===== src/rtl/wb_arbiter.sv =====
// wb_arbiter: single register-file write port shared by the in-order pipeline
// writeback and a multi-cycle unit (divider/load). Multi-cycle results are
// buffered in a small FIFO and drained into idle pipeline slots. A starvation
// counter forces a drain slot by stalling the pipeline for one cycle.
// Optional feature macro: WB_BYPASS_EN lets a multi-cycle result skip the
// empty buffer and go straight to the write port.
module wb_arbiter #(
  parameter int REG_FILE_ADDR_WIDTH = 5,
  parameter int DATA_WIDTH          = 32,
  parameter int FIFO_DEPTH          = 4,
  parameter int STARVE_LIMIT        = 8
) (
  input  logic                                clk,
  input  logic                                rst_n,
  input  logic                                pipe_we,
  input  logic [REG_FILE_ADDR_WIDTH-1:0]      pipe_rd,
  input  logic [DATA_WIDTH-1:0]               pipe_wd,
  input  logic                                mc_valid,
  output logic                                mc_ready,
  input  logic [REG_FILE_ADDR_WIDTH-1:0]      mc_rd,
  input  logic [DATA_WIDTH-1:0]               mc_wd,
  output logic                                pipe_stall,
  output logic                                we3,
  output logic [REG_FILE_ADDR_WIDTH-1:0]      ad3,
  output logic [DATA_WIDTH-1:0]               wd3,
  output logic [2**REG_FILE_ADDR_WIDTH-1:0]   pending_mask,
  output logic [$clog2(FIFO_DEPTH):0]         fifo_count
);

  localparam int PTR_W    = $clog2(FIFO_DEPTH);
  localparam int CNT_W    = $clog2(FIFO_DEPTH) + 1;
  localparam int STARVE_W = $clog2(STARVE_LIMIT) + 1;

  logic [REG_FILE_ADDR_WIDTH-1:0] fifo_rd [FIFO_DEPTH];
  logic [DATA_WIDTH-1:0]          fifo_wd [FIFO_DEPTH];
  logic [PTR_W-1:0]               wr_ptr;
  logic [PTR_W-1:0]               rd_ptr;
  logic [STARVE_W-1:0]            starve_cnt;

  logic                           fifo_empty;
  logic                           fifo_full;
  logic                           pipe_slot;
  logic                           mc_fire;
  logic                           bypass;
  logic                           push;
  logic                           pop;
  logic                           starving;
  logic                           starve_hit;
  logic [REG_FILE_ADDR_WIDTH-1:0] head_rd;
  logic [DATA_WIDTH-1:0]          head_wd;

  assign fifo_empty = (fifo_count == '0);
  assign fifo_full  = (fifo_count == CNT_W'(FIFO_DEPTH));
  assign head_rd    = fifo_rd[rd_ptr];
  assign head_wd    = fifo_wd[rd_ptr];

  // A pending bit blocks a second outstanding write to the same register,
  // so the buffer can never reorder two writes to one destination.
  assign mc_ready  = !fifo_full && !pending_mask[mc_rd];
  assign mc_fire   = mc_valid && mc_ready;

  // Writes to r0 are discarded, so such a pipeline slot is free for draining.
  assign pipe_slot = pipe_we && (pipe_rd != '0) && !pipe_stall;
  assign pop       = !pipe_slot && !fifo_empty;

`ifdef WB_BYPASS_EN
  assign bypass = fifo_empty && !pipe_slot && !pipe_stall && mc_valid && (mc_rd != '0);
`else
  assign bypass = 1'b0;
`endif

  assign push       = mc_fire && (mc_rd != '0) && !bypass;
  assign starving   = !fifo_empty && !pop;
  assign starve_hit = starving && (starve_cnt == STARVE_W'(STARVE_LIMIT - 1));

  // Buffer storage; contents are only meaningful between the pointers.
  always_ff @(posedge clk) begin
    if (push) begin
      fifo_rd[wr_ptr] <= mc_rd;
      fifo_wd[wr_ptr] <= mc_wd;
    end
  end

  // Buffer pointers and occupancy; power-of-2 depth lets pointers wrap naturally.
  always_ff @(posedge clk or negedge rst_n) begin
    if (!rst_n) begin
      wr_ptr     <= '0;
      rd_ptr     <= '0;
      fifo_count <= '0;
    end else begin
      if (push) wr_ptr <= wr_ptr + PTR_W'(1);
      if (pop)  rd_ptr <= rd_ptr + PTR_W'(1);
      case ({push, pop})
        2'b10:   fifo_count <= fifo_count + CNT_W'(1);
        2'b01:   fifo_count <= fifo_count - CNT_W'(1);
        default: fifo_count <= fifo_count;
      endcase
    end
  end

  // Pending mask tracks which registers have a write waiting in the buffer.
  always_ff @(posedge clk or negedge rst_n) begin
    if (!rst_n) begin
      pending_mask <= '0;
    end else begin
      if (pop)  pending_mask[head_rd] <= 1'b0;
      if (push) pending_mask[mc_rd]   <= 1'b1;
    end
  end

  // Starvation counter; on its last step it steals one pipeline slot.
  always_ff @(posedge clk or negedge rst_n) begin
    if (!rst_n) begin
      starve_cnt <= '0;
      pipe_stall <= 1'b0;
    end else if (starve_hit) begin
      starve_cnt <= '0;
      pipe_stall <= 1'b1;
    end else if (starving) begin
      starve_cnt <= starve_cnt + STARVE_W'(1);
      pipe_stall <= 1'b0;
    end else begin
      starve_cnt <= '0;
      pipe_stall <= 1'b0;
    end
  end

  // Write-port registers: pipeline first, then buffer head, then bypass.
  always_ff @(posedge clk or negedge rst_n) begin
    if (!rst_n) begin
      we3 <= 1'b0;
      ad3 <= '0;
      wd3 <= '0;
    end else if (pipe_slot) begin
      we3 <= 1'b1;
      ad3 <= pipe_rd;
      wd3 <= pipe_wd;
    end else if (!fifo_empty) begin
      we3 <= 1'b1;
      ad3 <= head_rd;
      wd3 <= head_wd;
    end else if (bypass) begin
      we3 <= 1'b1;
      ad3 <= mc_rd;
      wd3 <= mc_wd;
    end else begin
      we3 <= 1'b0;
    end
  end

endmodule


===== config.mk =====
export PLATFORM = asap7
export DESIGN_NAME = wb_arbiter
export DESIGN_NICKNAME = d
export VERILOG_FILES = /design/src/rtl/wb_arbiter.sv
export SDC_FILE = /design/constraint.sdc
export NUM_CORES = 1
export LEC_CHECK = 0
export BUFFER_PORTS_ARGS = -buffer_cell BUFx2_ASAP7_75t_R
export CAP_MARGIN = 20
export CORE_ASPECT_RATIO = 0.6
export CORE_UTILIZATION = 47
export CORNER = TC
export CTS_BUF_LIST = BUFx8_ASAP7_75t_R
export CTS_CLUSTER_DIAMETER = 40
export CTS_CLUSTER_SIZE = 14
export DETAILED_ROUTE_END_ITERATION = 8
export PLACE_DENSITY = 0.68
export SYNTH_ARGS = -nofsm -noshare
export SYNTH_HDL_FRONTEND = slang
export SYNTH_SLANG_ARGS = --single-unit

===== constraint.sdc =====
# times in ps, capacitances in fF
create_clock -name clk -period 860 [get_ports clk]
set_input_delay 172 -clock clk [delete_from_list [all_inputs] [get_ports clk]]
set_output_delay 172 -clock clk [all_outputs]
set_load 1 [all_outputs]

After elaboration in Yosys (flattened, before gate mapping)
Memory sizes are Yosys's and may differ from the RTL's.
Index checks and enable logic that the tools add are counted.
{"block": "word_totals", "ramBits": 148, "output_inout_bits": 75, "reg_bits": 82, "mem_count": 2, "word_cells": 68, "input_bits": 78}
{"block": "op_classes", "bitwise": 3, "muxes": 20, "order_cmp": 4, "n_eq_ne": 5, "add_sub_neg": 5, "reduce_logical": 20}
{"memory": "fifo_wd", "depth": 4, "word_bits": 32, "rd": 1, "rd_clocked_by_memory_dff": 0, "write_ports": 1, "line": "35", "source": "logic [DATA_WIDTH-1:0] fifo_wd [FIFO_DEPTH];"}
{"memory": "fifo_rd", "depth": 4, "word_bits": 5, "rd": 1, "rd_clocked_by_memory_dff": 0, "write_ports": 1, "line": "34", "source": "logic [REG_FILE_ADDR_WIDTH-1:0] fifo_rd [FIFO_DEPTH];"}
{"op": "two-way mux 32 bit", "count": 4}
{"op": "bitwise AND 32 bit", "count": 1}
{"op": "inverter 32 bit", "count": 1}
{"op": "OR 32 bit", "count": 1}
{"op": "< comparator 5 x 6 -> 1 bit (second input constant)", "count": 2}
{"op": "demux 1 bit (select 5 bit)", "count": 2}
{"op": "greater-or-equal comparator 5 x 1 -> 1 bit (second input constant)", "count": 2}
{"op": "logical AND 1 bit", "count": 10}
{"op": "two-way mux 5 bit", "count": 2}
{"op": "nonzero test 5 bit", "count": 2}
{"op": "two-way mux 1 bit", "count": 8}
{"op": "two-way mux 4 bit", "count": 2}
{"op": "zero test 1 bit", "count": 6}
{"op": "case mux 3 bit (2 select lines)", "count": 1}
{"op": "binary-select mux 1 bit (select 5 bit)", "count": 1}
{"op": "adder 2 x 1 -> 2 bit (second input constant)", "count": 2}
{"op": "adder 4 x 1 -> 4 bit (second input constant)", "count": 1}
{"op": "equality test 4 x 3 -> 1 bit (second input constant)", "count": 1}
{"op": "adder 3 x 1 -> 3 bit (second input constant)", "count": 1}
{"op": "equality test 3 bit (second input constant)", "count": 1}
{"op": "zero test 3 bit", "count": 1}
{"op": "subtractor 3 x 1 -> 3 bit (second input constant)", "count": 1}
{"op": "equality test 2 x 1 -> 1 bit (second input constant)", "count": 1}
{"op": "equality test 2 bit (second input constant)", "count": 1}
{"op": "2 further kinds", "count": 2}

Logic depth before layout (Yosys ltp)
Gate-level depths: netlist (run 1).
An unclocked memory read counts as a cell.
{"block": "depth", "word_depth": 10, "ltp_mapped": 11, "depth_no_buf": 6}

Least setup slack after synthesis (run 1)
Ideal clock, no wire load.
{"block": "synth_timing", "path_kind": "input -> output", "startpoint": "in mc_rd[0]", "endpoint": "out mc_ready", "setup_slack_ps": 362.0, "stages": 6, "arrival_time_ps": 326.0, "path_buffers": 1, "required_time_ps": 688.0, "cell_sequence": "BUFx6f > NAND2x1 > OA211x2 > OAI21x1 > AND5x1 > AND2x2"}
{"block": "synth_via", "elab_chain_len": 4}
{"item": "start, declared", "line": "20", "source": "input logic [REG_FILE_ADDR_WIDTH-1:0] mc_rd,"}
{"item": "binary-select mux 1 bit (select 5 bit)", "line": "59", "source": "assign mc_ready = !fifo_full && !pending_mask[mc_rd];"}
{"item": "two-way mux 1 bit (implied by the code)", "line": "59"}
{"item": "zero test 1 bit", "line": "59"}
{"item": "logical AND 1 bit", "line": "59"}
{"item": "end, declared", "line": "19", "source": "output logic mc_ready,"}
Every way passes these cells. The select of a mux whose other input is x is not followed.

Final worst setup path (run 1)
{"block": "layout_timing", "startpoint": "in mc_rd[0]", "endpoint": "mem fifo_wd[2][26]"}
{"block": "layout_via", "elab_chain_len": 8, "elab_cells_between_ends": 9, "cone_classes": "mux (4); reduce/logical (5)"}
{"item": "binary-select mux 1 bit (select 5 bit)", "line": "59"}
{"item": "two-way mux 1 bit (implied by the code)", "line": "59"}
{"item": "zero test 1 bit", "line": "59"}
{"item": "logical AND 1 bit", "line": "59"}
{"item": "logical AND 1 bit", "line": "60", "source": "assign mc_fire = mc_valid && mc_ready;"}
{"item": "logical AND 1 bit (*)", "line": "72", "source": "assign push = mc_fire && (mc_rd != '0) && !bypass;"}
{"item": "two-way mux 1 bit (*)", "line": "78", "source": "if (push) begin"}
{"item": "two-way mux 1 bit (implied by the code) (*)", "line": "80", "source": "fifo_wd[wr_ptr] <= mc_wd;"}
{"item": "end, declared", "line": "35"}
Mark *: on every way between the ends. The rest lies on a longest branch, timed or not. The select of a mux whose other input is x is not followed.

==> impl_metrics.csv, run 1 <==
group,metric,value,unit
pwr,power.ir.vdd_worst,2.72,mV
place,place_hpwl,2560,µm
setup_path,timing.critical_path.mode_cell,"OA21x2_ASAP7_75t_R",
setup_path,ff2ff_setup_slack,323,ps
drt,wl_m2,1720,µm
synthesis,synth_area,173,µm²
floorplanning,pin_count,153,
setup_path,cp_cell_sequence,"BUFx2 > NAND2x1 > OA211x2 > OA21x2 > OR5x1 > BUFx6f > BUFx24 > NOR3x1 > BUFx3 > OA21x2",
global_route,grt-ovfl-total,0,
synthesis,yosysWarnings,1,
sta,maximum_clock_skew_at_final_layout,6.23,ps
place,gpl.final_weighted_congestion,0.575,
sta,unrepaired_setup_endpoints_after_global_routing,"false",
drt,m4WireLength,578,µm
clock_network,ctsHoldBuffers,0,
synthesis,synth-seq-area-share,42.8,%
clock_network,cts_inserted_buffers,20,
setup_path,worst_path_largest_cell_delay,77,ps
sta,slew_headroom,17.0,%
drt,m3_wirelength,1790,µm
finish,post_route_cells_drive_above_1_share,33.2,%
sta,finalCritPeriodShare,75.3,%
synthesis,synth-seq-cells,230,
flow_run,max-cap-violations,0,
clock_network,clock_latency_of_the_later_clocked_register_in_the_worst_skew_pair,84,ps
drt,postRouteAntennaNets,0,
finish,final_util,51.9,%
sta,worst_slew_pin_slew,266,ps
finish,finalNetCount,1575,
setup_path,crit_slowest_cell,"BUFx2_ASAP7_75t_R",
setup_path,worst_path_dominant_cell_family,"buffers and inverters",
floorplanning,design.die.area,452,µm²
sta,slew_viol_final,0,
synthesis,asyncSetResetFlopFracSynth,35.7,%
pwr,power_leakage,138,nW
global_route,grt_pass1_vias,11700,
floorplanning,core,361,µm²
global_route,grt_start_max_net_pins,157,
setup_path,cp.depth,10,
clock_network,cts_resized,0,
setup_path,path_max_fanout,81,
finish,areaGrowthSynthToFinish,7.88,%
global_route,global_route.usage.total,10.9,%
synthesis,synth_cells,1344,
clock_network,clock_tree.root_cell,"BUFx8_ASAP7_75t_R",
drt,route.vias.total,13500,
setup_path,worstSetupEndpoint,"fifo_wd[2][26]$_DFFE_PP_",
synthesis,synth-main-ff-cell,"DFFHQNx1_ASAP7_75t_R",
finish,num_antenna_cells,0,
setup_path,setup.worst_path.end_class,"flop",
place,portBuffers,152,
setup_path,critical_path.reg2reg.startpoint,"fifo_count[2]$_DFFE_PN0P_",
clock_network,clkSlewWorstSetupHoldPaths,20,ps
sta,max_freq,1540,MHz
synthesis,synth_area_per_cell,0.129,µm²
drt,detail_route.vias_per_cell,8.33,
floorplanning,floorplan.rows,54,
clock_network,max-clock-path-buffers,3,
pwr,cellPowerDensity,9300,mW/mm²
run_status,outcome,"complete, no violations",
floorplanning,start_util,48.1,%
floorplanning,chipHeight,16.9,µm
drt,drt-total-wl,4210,µm
drt,initialDrtViolationCount,360,
floorplanning,fp.dieW,26.8,µm
setup_path,critical_path_required,928,ps
drt,detail_route.drc_violations,0,
global_route,grt_pass1_wl,6380,µm
setup_path,worst-r2r-cell-count,8,
clock_network,post-cts-setup-buffers,0,
synthesis,synth_cell_types,34,
clock_network,clock_sink_total,230,
drt,wire_per_inst,2.60,µm
setup_path,cp-startpoint,"mc_rd[0]",
clock_network,max_h_tree_level,1,
hold_path,min_delay_path_class,"reg -> reg",
drt,detailedRoute.firstPassIterationCount,6,
sta,final.min_clock_period,648,ps
setup_path,startpoint_type,"input pin",
sta,finalHoldViolCount,0,
sta,report.final.setup_viol,0,
setup_path,timing.critical_path.arrival,715,ps
clock_network,tritoncts,"built",
setup_path,critical_path.n_buffers_inverters,4,
sta,tns,0,ps
setup_path,destination_of_the_worst_register_to_register_timing_path,"fifo_wd[2][26]$_DFFE_PP_",
setup_path,worst-setup-path-type,"in -> reg",
per-stage QoR:
stage               instances  setup slack [ps]  cell area [µm²]  hold WS [ps]  power, W
floorplan                1425               362              177          52.0   0.00142
global placement         1582               191              182          53.0   0.00154
detailed placement       1582               187              182          53.4   0.00155
CTS                      1616               261              187          53.4   0.00174
global route             1617               234              187          54.7   0.00180
finish                   1617               212              187          53.1   0.00174
logic make-up after synthesis:
family	share of synthesized area, %
and+or+nand+nor	21.4
AOI/OAI and AO/OA	23.2
buffers and inverters	11.9
DFF	42.8
xor gates and xnor gates	0.647
other	0.0252
worst min path at each step:
stage	depth (start not counted)	startpoint	to
floorplan	1	fifo_rd[1][0]$_DFFE_PP_	fifo_rd[1][0]$_DFFE_PP_
global placement	1	fifo_rd[0][2]$_DFFE_PP_	fifo_rd[0][2]$_DFFE_PP_
detailed placement	1	fifo_rd[2][3]$_DFFE_PP_	fifo_rd[2][3]$_DFFE_PP_
CTS	1	fifo_rd[2][3]$_DFFE_PP_	fifo_rd[2][3]$_DFFE_PP_
global route	1	fifo_rd[1][0]$_DFFE_PP_	fifo_rd[1][0]$_DFFE_PP_
finish	1	fifo_rd[2][4]$_DFFE_PP_	fifo_rd[2][4]$_DFFE_PP_
cell type report:
cell class / instances / area, µm²
inverters: 228 / 10.0
tie cells: 82 / 3.59
flip-flops and latches: 230 / 74.2
fillers: 1891 / 174
well taps: 108 / 3.15
repair buffers: 170 / 13.1
clock buffers: 21 / 3.67
multi-input cells: 765 / 78.4
clock inverters: 13 / 0.846
where the power goes:
group / internal [W] / total [W] / switching [W] / leakage (nW)
registers: 0.000585 / 0.000669 / 0.0000835 / 48.0
clock network: 0.0000866 / 0.000194 / 0.000108 / 5.46
logic: 0.000431 / 0.000877 / 0.000446 / 84.3
total: 0.00110 / 0.00174 / 0.000637 / 138
per-layer routing:
layer / up-vias / part of all wire [%] / GRT usage, %
M1: 4902 / - / -
M2: 7336 / 41 / 28.9
M3: 1094 / 42 / 19.1
M4: 134 / 14 / 3.45
M5: 0 / 2.9 / 2.03
M6: 0 / 0 / 0
M7: - / 0 / 0
placed cells by master (no fill, tap or decap), types with 19 or more instances in the layout:
| cell | Yosys | layout |
|---|---|---|
| OR4x1_ASAP7_75t_R | 154 | 154 |
| OAI21x1_ASAP7_75t_R | 20 | 20 |
| DFFHQNx1_ASAP7_75t_R | 148 | 148 |
| AO32x1_ASAP7_75t_R | 26 | 26 |
| NAND2x1_ASAP7_75t_R | 93 | 93 |
| DFFASRHQNx1_ASAP7_75t_R | 82 | 82 |
| BUFx2_ASAP7_75t_R | 59 | 151 |
| OR3x1_ASAP7_75t_R | 47 | 47 |
| AND3x1_ASAP7_75t_R | 19 | 19 |
| OA211x2_ASAP7_75t_R | 117 | 117 |
| OA21x2_ASAP7_75t_R | 147 | 147 |
| INVx1_ASAP7_75t_R | 226 | 238 |
| BUFx8_ASAP7_75t_R | 0 | 21 |
| OR2x2_ASAP7_75t_R | 25 | 25 |
| TIEHIx1_ASAP7_75t_R | 1 | 82 |
| AO21x1_ASAP7_75t_R | 45 | 45 |
synth_stat cells, drive strengths merged (17+ instances only):
| cell | number | area share, % |
|---|---|---|
| INV | 228 | 5.8 |
| OR4 | 154 | 9.1 |
| DFFHQN | 148 | 25 |
| OA21 | 147 | 8.7 |
| BUF | 120 | 6.2 |
| OA211 | 117 | 7.9 |
| NAND2 | 93 | 4.7 |
| DFFASRHQN | 82 | 18 |
| OR3 | 47 | 2.4 |
| AO21 | 45 | 2.3 |
| AO32 | 26 | 1.7 |
| OR2 | 25 | 1.3 |
| OAI21 | 20 | 1.3 |
| AND3 | 19 | 0.96 |
| AND4 | 17 | 1.0 |
flip-flops by register name (all words and copies together) (netlist names):
| signal | flops |
|---|---|
| we3 | 1 |
| ad3 | 5 |
| fifo_count | 3 |
| fifo_wd | 128 |
| starve_cnt | 4 |
| rd_ptr | 2 |
| wd3 | 32 |
| wr_ptr | 2 |
| pipe_stall | 1 |
| pending_mask | 32 |
| fifo_rd | 20 |
No activity file was read; power rests on OpenSTA's default activity.
==> run 2: changes to the inputs <==
ABC_AREA = 1   (was not set)
clock period = 630 ps   (was 860 ps; I/O delays follow)
==> impl_metrics.csv, run 2 <==
group,metric,value,unit
sta,unrepaired_setup_endpoints_after_global_routing,"false",
finish,num_antenna_cells,0,
finish,final_util,52.1,%
global_route,grt_pass1_vias,10300,
sta,maximum_clock_skew_at_final_layout,6.08,ps
setup_path,cp_cell_sequence,"BUFx2 > BUFx6f > NAND2x1 > INVx1 > OAI21x1 > AOI21x1 > NOR2x1 > NAND3x1 > NOR2x1 > BUFx2",
synthesis,yosys-top-cells-count,"OAI21x1_ASAP7_75t_R (219), AO21x1_ASAP7_75t_R (211), NAND2x1_ASAP7_75t_R (184)",
synthesis,synth_cell_types,37,
synthesis,synth-seq-area-share,43.0,%
synthesis,synth-seq-cells,230,
finish,layout.cells.most_common_list,"OAI21x1_ASAP7_75t_R (219), AO21x1_ASAP7_75t_R (211), NAND2x1_ASAP7_75t_R (184)",
setup_path,setup.worst_path.end_class,"output port",
drt,wire_per_inst,2.40,µm
setup_path,worst-setup-path-type,"in -> out",
hold_path,min_path_cells,1,
floorplanning,core,360,µm²
finish,post_route_cells_drive_above_1_share,18.0,%
synthesis,synth-main-ff-cell,"DFFHQNx1_ASAP7_75t_R",
sta,worst_slew_pin_slew,244,ps
sta,final.min_clock_period,511,ps
setup_path,worst_path_largest_cell_delay,42,ps
floorplanning,start_util,48.0,%
setup_path,timing.critical_path.arrival,385,ps
global_route,grtUsagem4,2.56,%
sta,report.final.setup_viol,0,
synthesis,synth_area,173,µm²
global_route,grt.m2_usage,29.2,%
floorplanning,fp.dieW,26.8,µm
synthesis,dominant_cells_by_area_after_synthesis,"DFFHQNx1_ASAP7_75t_R (25%), DFFASRHQNx1_ASAP7_75t_R (18%), OAI21x1_ASAP7_75t_R (15%), AO21x1_ASAP7_75t_R (11%), NAND2x1_ASAP7_75t_R (9.3%)",
sta,tns,0,ps
sta,slew_headroom,23.7,%
finish,registers.top_by_ff_count,"fifo_wd",
clock_network,max_h_tree_level,1,
setup_path,ff2ff_setup_slack,201,ps
synthesis,synth.largest_area_cell,"DFFHQNx1_ASAP7_75t_R",
global_route,globalRoute.busiestLayer,"M2",
global_route,grt_start_max_net_pins,72,
hold_path,hold-path-endpoint,"fifo_wd[3][22]$_DFFE_PP_",
clock_network,tritoncts,"built",
clock_network,ctsHoldBuffers,0,
drt,detail_route.vias_per_cell,7.69,
floorplanning,floorplan.rows,54,
setup_path,path_max_fanout,37,
place,gpl.final_weighted_congestion,0.563,
setup_path,critical_path.reg2reg.startpoint,"fifo_count[2]$_DFFE_PN0P_",
sta,finalCritPeriodShare,81.0,%
clock_network,clock_tree.root_cell,"BUFx8_ASAP7_75t_R",
place,place_hpwl,2700,µm
clock_network,max-clock-path-buffers,3,
finish,areaGrowthSynthToFinish,8.42,%
sta,finalHoldViolCount,0,
finish,largest_register_ffs,128,
flow_run,max-cap-violations,0,
finish,reg_top3,"fifo_wd x128, pending_mask x32, wd3 x32",
setup_path,startpoint_type,"input pin",
finish,layout_commonest_cell,"OAI21x1_ASAP7_75t_R",
sta,slew_viol_final,0,
setup_path,worst_path_dominant_cell_family,"buffers and inverters",
drt,initialDrtViolationCount,220,
pwr,power.ir.vdd_worst,3.29,mV
drt,detail_route.drc_violations,0,
finish,fill_cells,1912,
global_route,grt-ovfl-total,0,
clock_network,clkSlewWorstSetupHoldPaths,19,ps
place,portBuffers,152,
drt,route.vias.total,12100,
clock_network,clock_sink_total,230,
setup_path,destination_of_the_worst_register_to_register_timing_path,"fifo_wd[3][21]$_DFFE_PP_",
synthesis,yosysWarnings,1,
synthesis,asyncSetResetFlopFracSynth,35.7,%
clock_network,clock_latency_of_the_later_clocked_register_in_the_worst_skew_pair,82,ps
drt,detailedRoute.firstPassIterationCount,4,
run_status,outcome,"complete, no violations",
pwr,cellPowerDensity,12000,mW/mm²
setup_path,critical_path_required,504,ps
clock_network,post-cts-setup-buffers,0,
setup_path,critical_path.n_buffers_inverters,4,
pwr,power_leakage,138,nW
floorplanning,chipHeight,16.9,µm
synthesis,synth_cells,1269,
setup_path,worst-r2r-cell-count,10,
sta,max_freq,1960,MHz
synthesis,synth_area_per_cell,0.136,µm²
global_route,m3_usage_in_global_routing,15.5,%
drt,drt-total-wl,3770,µm
global_route,global_route.usage.total,9.92,%
clock_network,cts_inserted_buffers,20,
floorplanning,design.die.area,451,µm²
hold_path,min_delay_path_class,"reg -> reg",
setup_path,crit_slowest_cell,"NAND2x1_ASAP7_75t_R",
drt,postRouteAntennaNets,0,
synthesis,most_repeated_cell_in_the_gate_level_netlist_after_synthesis,"OAI21x1_ASAP7_75t_R",
floorplanning,pin_count,153,
clock_network,cts_resized,0,
hold_path,hold_path_startpoint,"fifo_wd[3][22]$_DFFE_PP_",
synthesis,yosysTopAreaCellShare,25.0,%
global_route,grt_pass1_wl,5720,µm
finish,finalNetCount,1531,
==> run 2: cell families after synthesis <==
kind of cell / count (synthesis) / share of synthesized area (%)
AND/OR/NAND/NOR: 328 / 17.9
AO/OA/AOI/OAI: 495 / 29.8
other: 1 / 0.0253
XOR/XNOR: 5 / 0.464
flip-flops: 230 / 43.0
buffers and inverters: 210 / 8.83
==> run 2: metrics by stage <==
step	setup slack [ps]	cell area (µm²)	instances	power [W]	hold slack, ps
global route	123	187	1570	0.00234	50.8
floorplan	210	176	1350	0.00182	49.0
global placement	96.7	183	1539	0.00200	50.6
detailed placement	90.2	183	1539	0.00201	51.1
finish	119	187	1570	0.00226	50.8
CTS	140	187	1570	0.00226	51.1
==> run 2: final cells by class <==
cell class              count  area, µm²  area share [%]
multi-input cells         828       83.2            44.4
flip-flops and latches    230       74.2            39.6
repair buffers            170       13.3            7.10
inverters                 121       5.42            2.90
clock buffers              21       3.67            1.96
tie cells                  82       3.59            1.91
well taps                 108       3.15            1.68
clock inverters            10      0.714           0.381
==> run 2: layer usage <==
| layer | vias up | share of wire (%) | routed length [µm] |
|---|---|---|---|
| M7 | - | 0 | 0 |
| M3 | 793 | 39 | 1480 |
| M6 | 0 | 0 | 0 |
| M2 | 6669 | 45 | 1710 |
| M1 | 4483 | - | - |
| M4 | 136 | 12 | 461 |
| M5 | 0 | 3.2 | 122 |
==> run 2: report_power, final <==
group | total [W] | internal (W) | leakage, nW | switching (W)
Combinational | 0.00103 | 0.000458 | 83.6 | 0.000571
Sequential | 0.000967 | 0.000807 | 48.5 | 0.000160
Clock | 0.000259 | 0.000117 | 5.39 | 0.000142
==> run 2: worst max-delay path by stage <==
| stage | startpoint | to | slack (ps) | depth (start not counted) |
|---|---|---|---|---|
| final | mc_rd[0] | mc_ready | 119 | 10 |
| after detailed placement | mc_rd[0] | fifo_wd[2][16]$_DFFE_PP_ | 90 | 13 |
| after floorplan | mc_rd[0] | fifo_rd[3][2]$_DFFE_PP_ | 210 | 15 |
| after global routing | mc_rd[0] | mc_ready | 123 | 10 |
| after CTS | mc_rd[0] | mc_ready | 140 | 10 |
| after global placement | mc_rd[0] | fifo_wd[2][18]$_DFFE_PP_ | 97 | 13 |
==> run 2: worst reg2reg max path: stages, from the launching register on <==
cell                     delay [ps]
DFFASRHQNx1_ASAP7_75t_R          72
INVx1_ASAP7_75t_R                29
AND3x1_ASAP7_75t_R               44
NOR3x1_ASAP7_75t_R               31
NAND3x2_ASAP7_75t_R              29
NOR3x2_ASAP7_75t_R               28
NAND2x2_ASAP7_75t_R              29
NOR2x2_ASAP7_75t_R               31
BUFx10_ASAP7_75t_R               52
NAND2x1_ASAP7_75t_R              59
OAI21x1_ASAP7_75t_R              16
==> run 3: changes to the inputs <==
clock period = 520 ps   (was 630 ps; I/O delays follow)
==> impl_metrics.csv, run 3 (synthesis results as in run 2) <==
group,metric,value,unit
floorplanning,chipHeight,16.9,µm
drt,wl_m2,1750,µm
clock_network,clock_tree.root_cell,"BUFx8_ASAP7_75t_R",
sta,slew_headroom,52.3,%
setup_path,worst-r2r-cell-count,9,
sta,finalCritPeriodShare,87.0,%
finish,reg_top3,"fifo_wd x128, pending_mask x32, wd3 x32",
clock_network,max_h_tree_level,1,
drt,m3_wirelength,1440,µm
drt,detail_route.drc_violations,0,
pwr,power_leakage,140,nW
clock_network,ctsHoldBuffers,0,
place,place_hpwl,2810,µm
floorplanning,fp.dieW,26.8,µm
setup_path,worst_path_dominant_cell_family,"buffers and inverters",
finish,finalNetCount,1544,
floorplanning,pin_count,153,
finish,fill_cells,1905,
global_route,global_route.usage.total,10.1,%
finish,layout_commonest_cell,"OAI21x1_ASAP7_75t_R",
clock_network,tritoncts,"built",
drt,wire_per_inst,2.42,µm
finish,largest_register_ffs,128,
sta,fin_worst_hold_slack,40.7,ps
global_route,grt_start_max_net_pins,72,
clock_network,cts_inserted_buffers,20,
flow_run,max-cap-violations,0,
clock_network,cts_resized,0,
place,gpl.final_weighted_congestion,0.589,
sta,unrepaired_setup_endpoints_after_global_routing,"false",
drt,drt-total-wl,3830,µm
floorplanning,floorplan.rows,54,
clock_network,max-clock-path-buffers,3,
finish,layout.cells.most_common_list,"OAI21x1_ASAP7_75t_R (219), AO21x1_ASAP7_75t_R (211), NAND2x1_ASAP7_75t_R (184)",
drt,detail_route.vias_per_cell,7.63,
sta,tns,0,ps
sta,slew_viol_final,0,
sta,finalHoldViolCount,0,
place,portBuffers,152,
sta,max_freq,2210,MHz
finish,ff_latch_area,74.2,µm²
setup_path,worst_path_largest_cell_delay,39,ps
setup_path,path_max_fanout,11,
floorplanning,start_util,48.0,%
clock_network,clock_sink_total,230,
clock_network,clkSlewWorstSetupHoldPaths,21,ps
drt,initialDrtViolationCount,272,
drt,route.vias.total,12100,
clock_network,clock_latency_of_the_later_clocked_register_in_the_worst_skew_pair,84,ps
global_route,grt_pass1_wl,5810,µm
sta,maximum_clock_skew_at_final_layout,7.21,ps
finish,multi_input_area,83.2,µm²
finish,post_route_cells_drive_above_1_share,18.7,%
finish,finalNonFillerCells,1583,
floorplanning,core,360,µm²
hold_path,min_delay_path_class,"in -> async",
global_route,grt-ovfl-total,0,
pwr,fin_total_pwr,0.00274,W
finish,areaGrowthSynthToFinish,9.21,%
setup_path,startpoint_type,"input pin",
run_status,outcome,"complete, no violations",
setup_path,critical_path_required,416,ps
setup_path,ff2ff_setup_slack,111,ps
drt,m4WireLength,501,µm
place,placed_instances,1552,
sta,report.final.setup_viol,0,
setup_path,cp_cell_sequence,"BUFx2 > INVx1 > AND3x1 > INVx1 > AOI21x1 > NOR2x1 > NAND3x1 > NOR2x1 > BUFx2",
drt,postRouteAntennaNets,0,
setup_path,worst-setup-path-type,"in -> out",
setup_path,timing.critical_path.arrival,348,ps
floorplanning,design.die.area,451,µm²
global_route,grt_pass1_vias,10300,
pwr,cellPowerDensity,14500,mW/mm²
setup_path,crit_slowest_cell,"AND3x1_ASAP7_75t_R",
setup_path,setup.worst_path.end_class,"output port",
setup_path,destination_of_the_worst_register_to_register_timing_path,"fifo_wd[2][7]$_DFFE_PP_",
setup_path,critical_path.n_buffers_inverters,4,
sta,final.min_clock_period,452,ps
setup_path,critical_path.reg2reg.startpoint,"fifo_count[2]$_DFFE_PN0P_",
finish,num_antenna_cells,0,
sta,worst_slew_pin_slew,153,ps
drt,detailedRoute.firstPassIterationCount,4,
finish,registers.top_by_ff_count,"fifo_wd",
clock_network,post-cts-setup-buffers,0,
pwr,power.ir.vdd_worst,4.43,mV
run 3: cell types whose count changed in the layout (fill, tap and decap cells not counted):
cell                before  now
BUFx6f_ASAP7_75t_R       5    9
BUFx3_ASAP7_75t_R       10   19
run 3: area by class of cell:
class / count / area share (%)
multi-input cells: 828 / 44.1
well taps: 108 / 1.67
clock inverters: 10 / 0.379
inverters: 121 / 2.87
repair buffers: 183 / 7.77
flip-flops and latches: 230 / 39.3
tie cells: 82 / 1.90
clock buffers: 21 / 1.95
run 3: how the worst max path moves through the flow:
| stage | from | end | slack [ps] | depth (start not counted) |
|---|---|---|---|---|
| 6_report | mc_rd[3] | mc_ready | 68 | 9 |
| 5_1_grt | mc_rd[3] | mc_ready | 60 | 9 |
| 4_1_cts | mc_rd[3] | mc_ready | 72 | 9 |
| 3_5_place_dp | mc_rd[0] | fifo_wd[3][5]$_DFFE_PP_ | 46 | 15 |
| 3_3_place_gp | mc_rd[1] | fifo_wd[3][5]$_DFFE_PP_ | 53 | 12 |
| 2_1_floorplan | mc_rd[0] | fifo_rd[3][2]$_DFFE_PP_ | 122 | 15 |
run 3: through the flow:
step | cell area, µm² | worst slack [ps] | util, %
after global placement | 184 | 52.6 | 51.2
final | 189 | 67.8 | 52.4
after global routing | 189 | 59.8 | 52.4
after detailed placement | 184 | 45.9 | 51.2
after floorplan | 176 | 122 | -
after CTS | 189 | 72.5 | 52.4
run 3: worst reg2reg max path, stage by stage (launching register included):
cell	delay [ps]
DFFASRHQNx1_ASAP7_75t_R	72
INVx1_ASAP7_75t_R	29
AND3x1_ASAP7_75t_R	44
AOI21x1_ASAP7_75t_R	22
NAND3x1_ASAP7_75t_R	31
NOR3x1_ASAP7_75t_R	35
AND4x1_ASAP7_75t_R	32
BUFx10_ASAP7_75t_R	34
NAND2x1_ASAP7_75t_R	84
OAI21x1_ASAP7_75t_R	16
run 3: power breakdown:
group	switching [W]	leakage [nW]	internal (W)
Clock	0.000174	5.39	0.000142
Combinational	0.000694	85.9	0.000557
Sequential	0.000196	48.5	0.000978
run 3: metal layers:
layer / track usage [%] / part of all wire, %
M2: 29.9 / 46
M3: 15.2 / 38
M4: 3.13 / 13
M5: 2.31 / 3.7
M6: 0 / 0
M7: 0 / 0
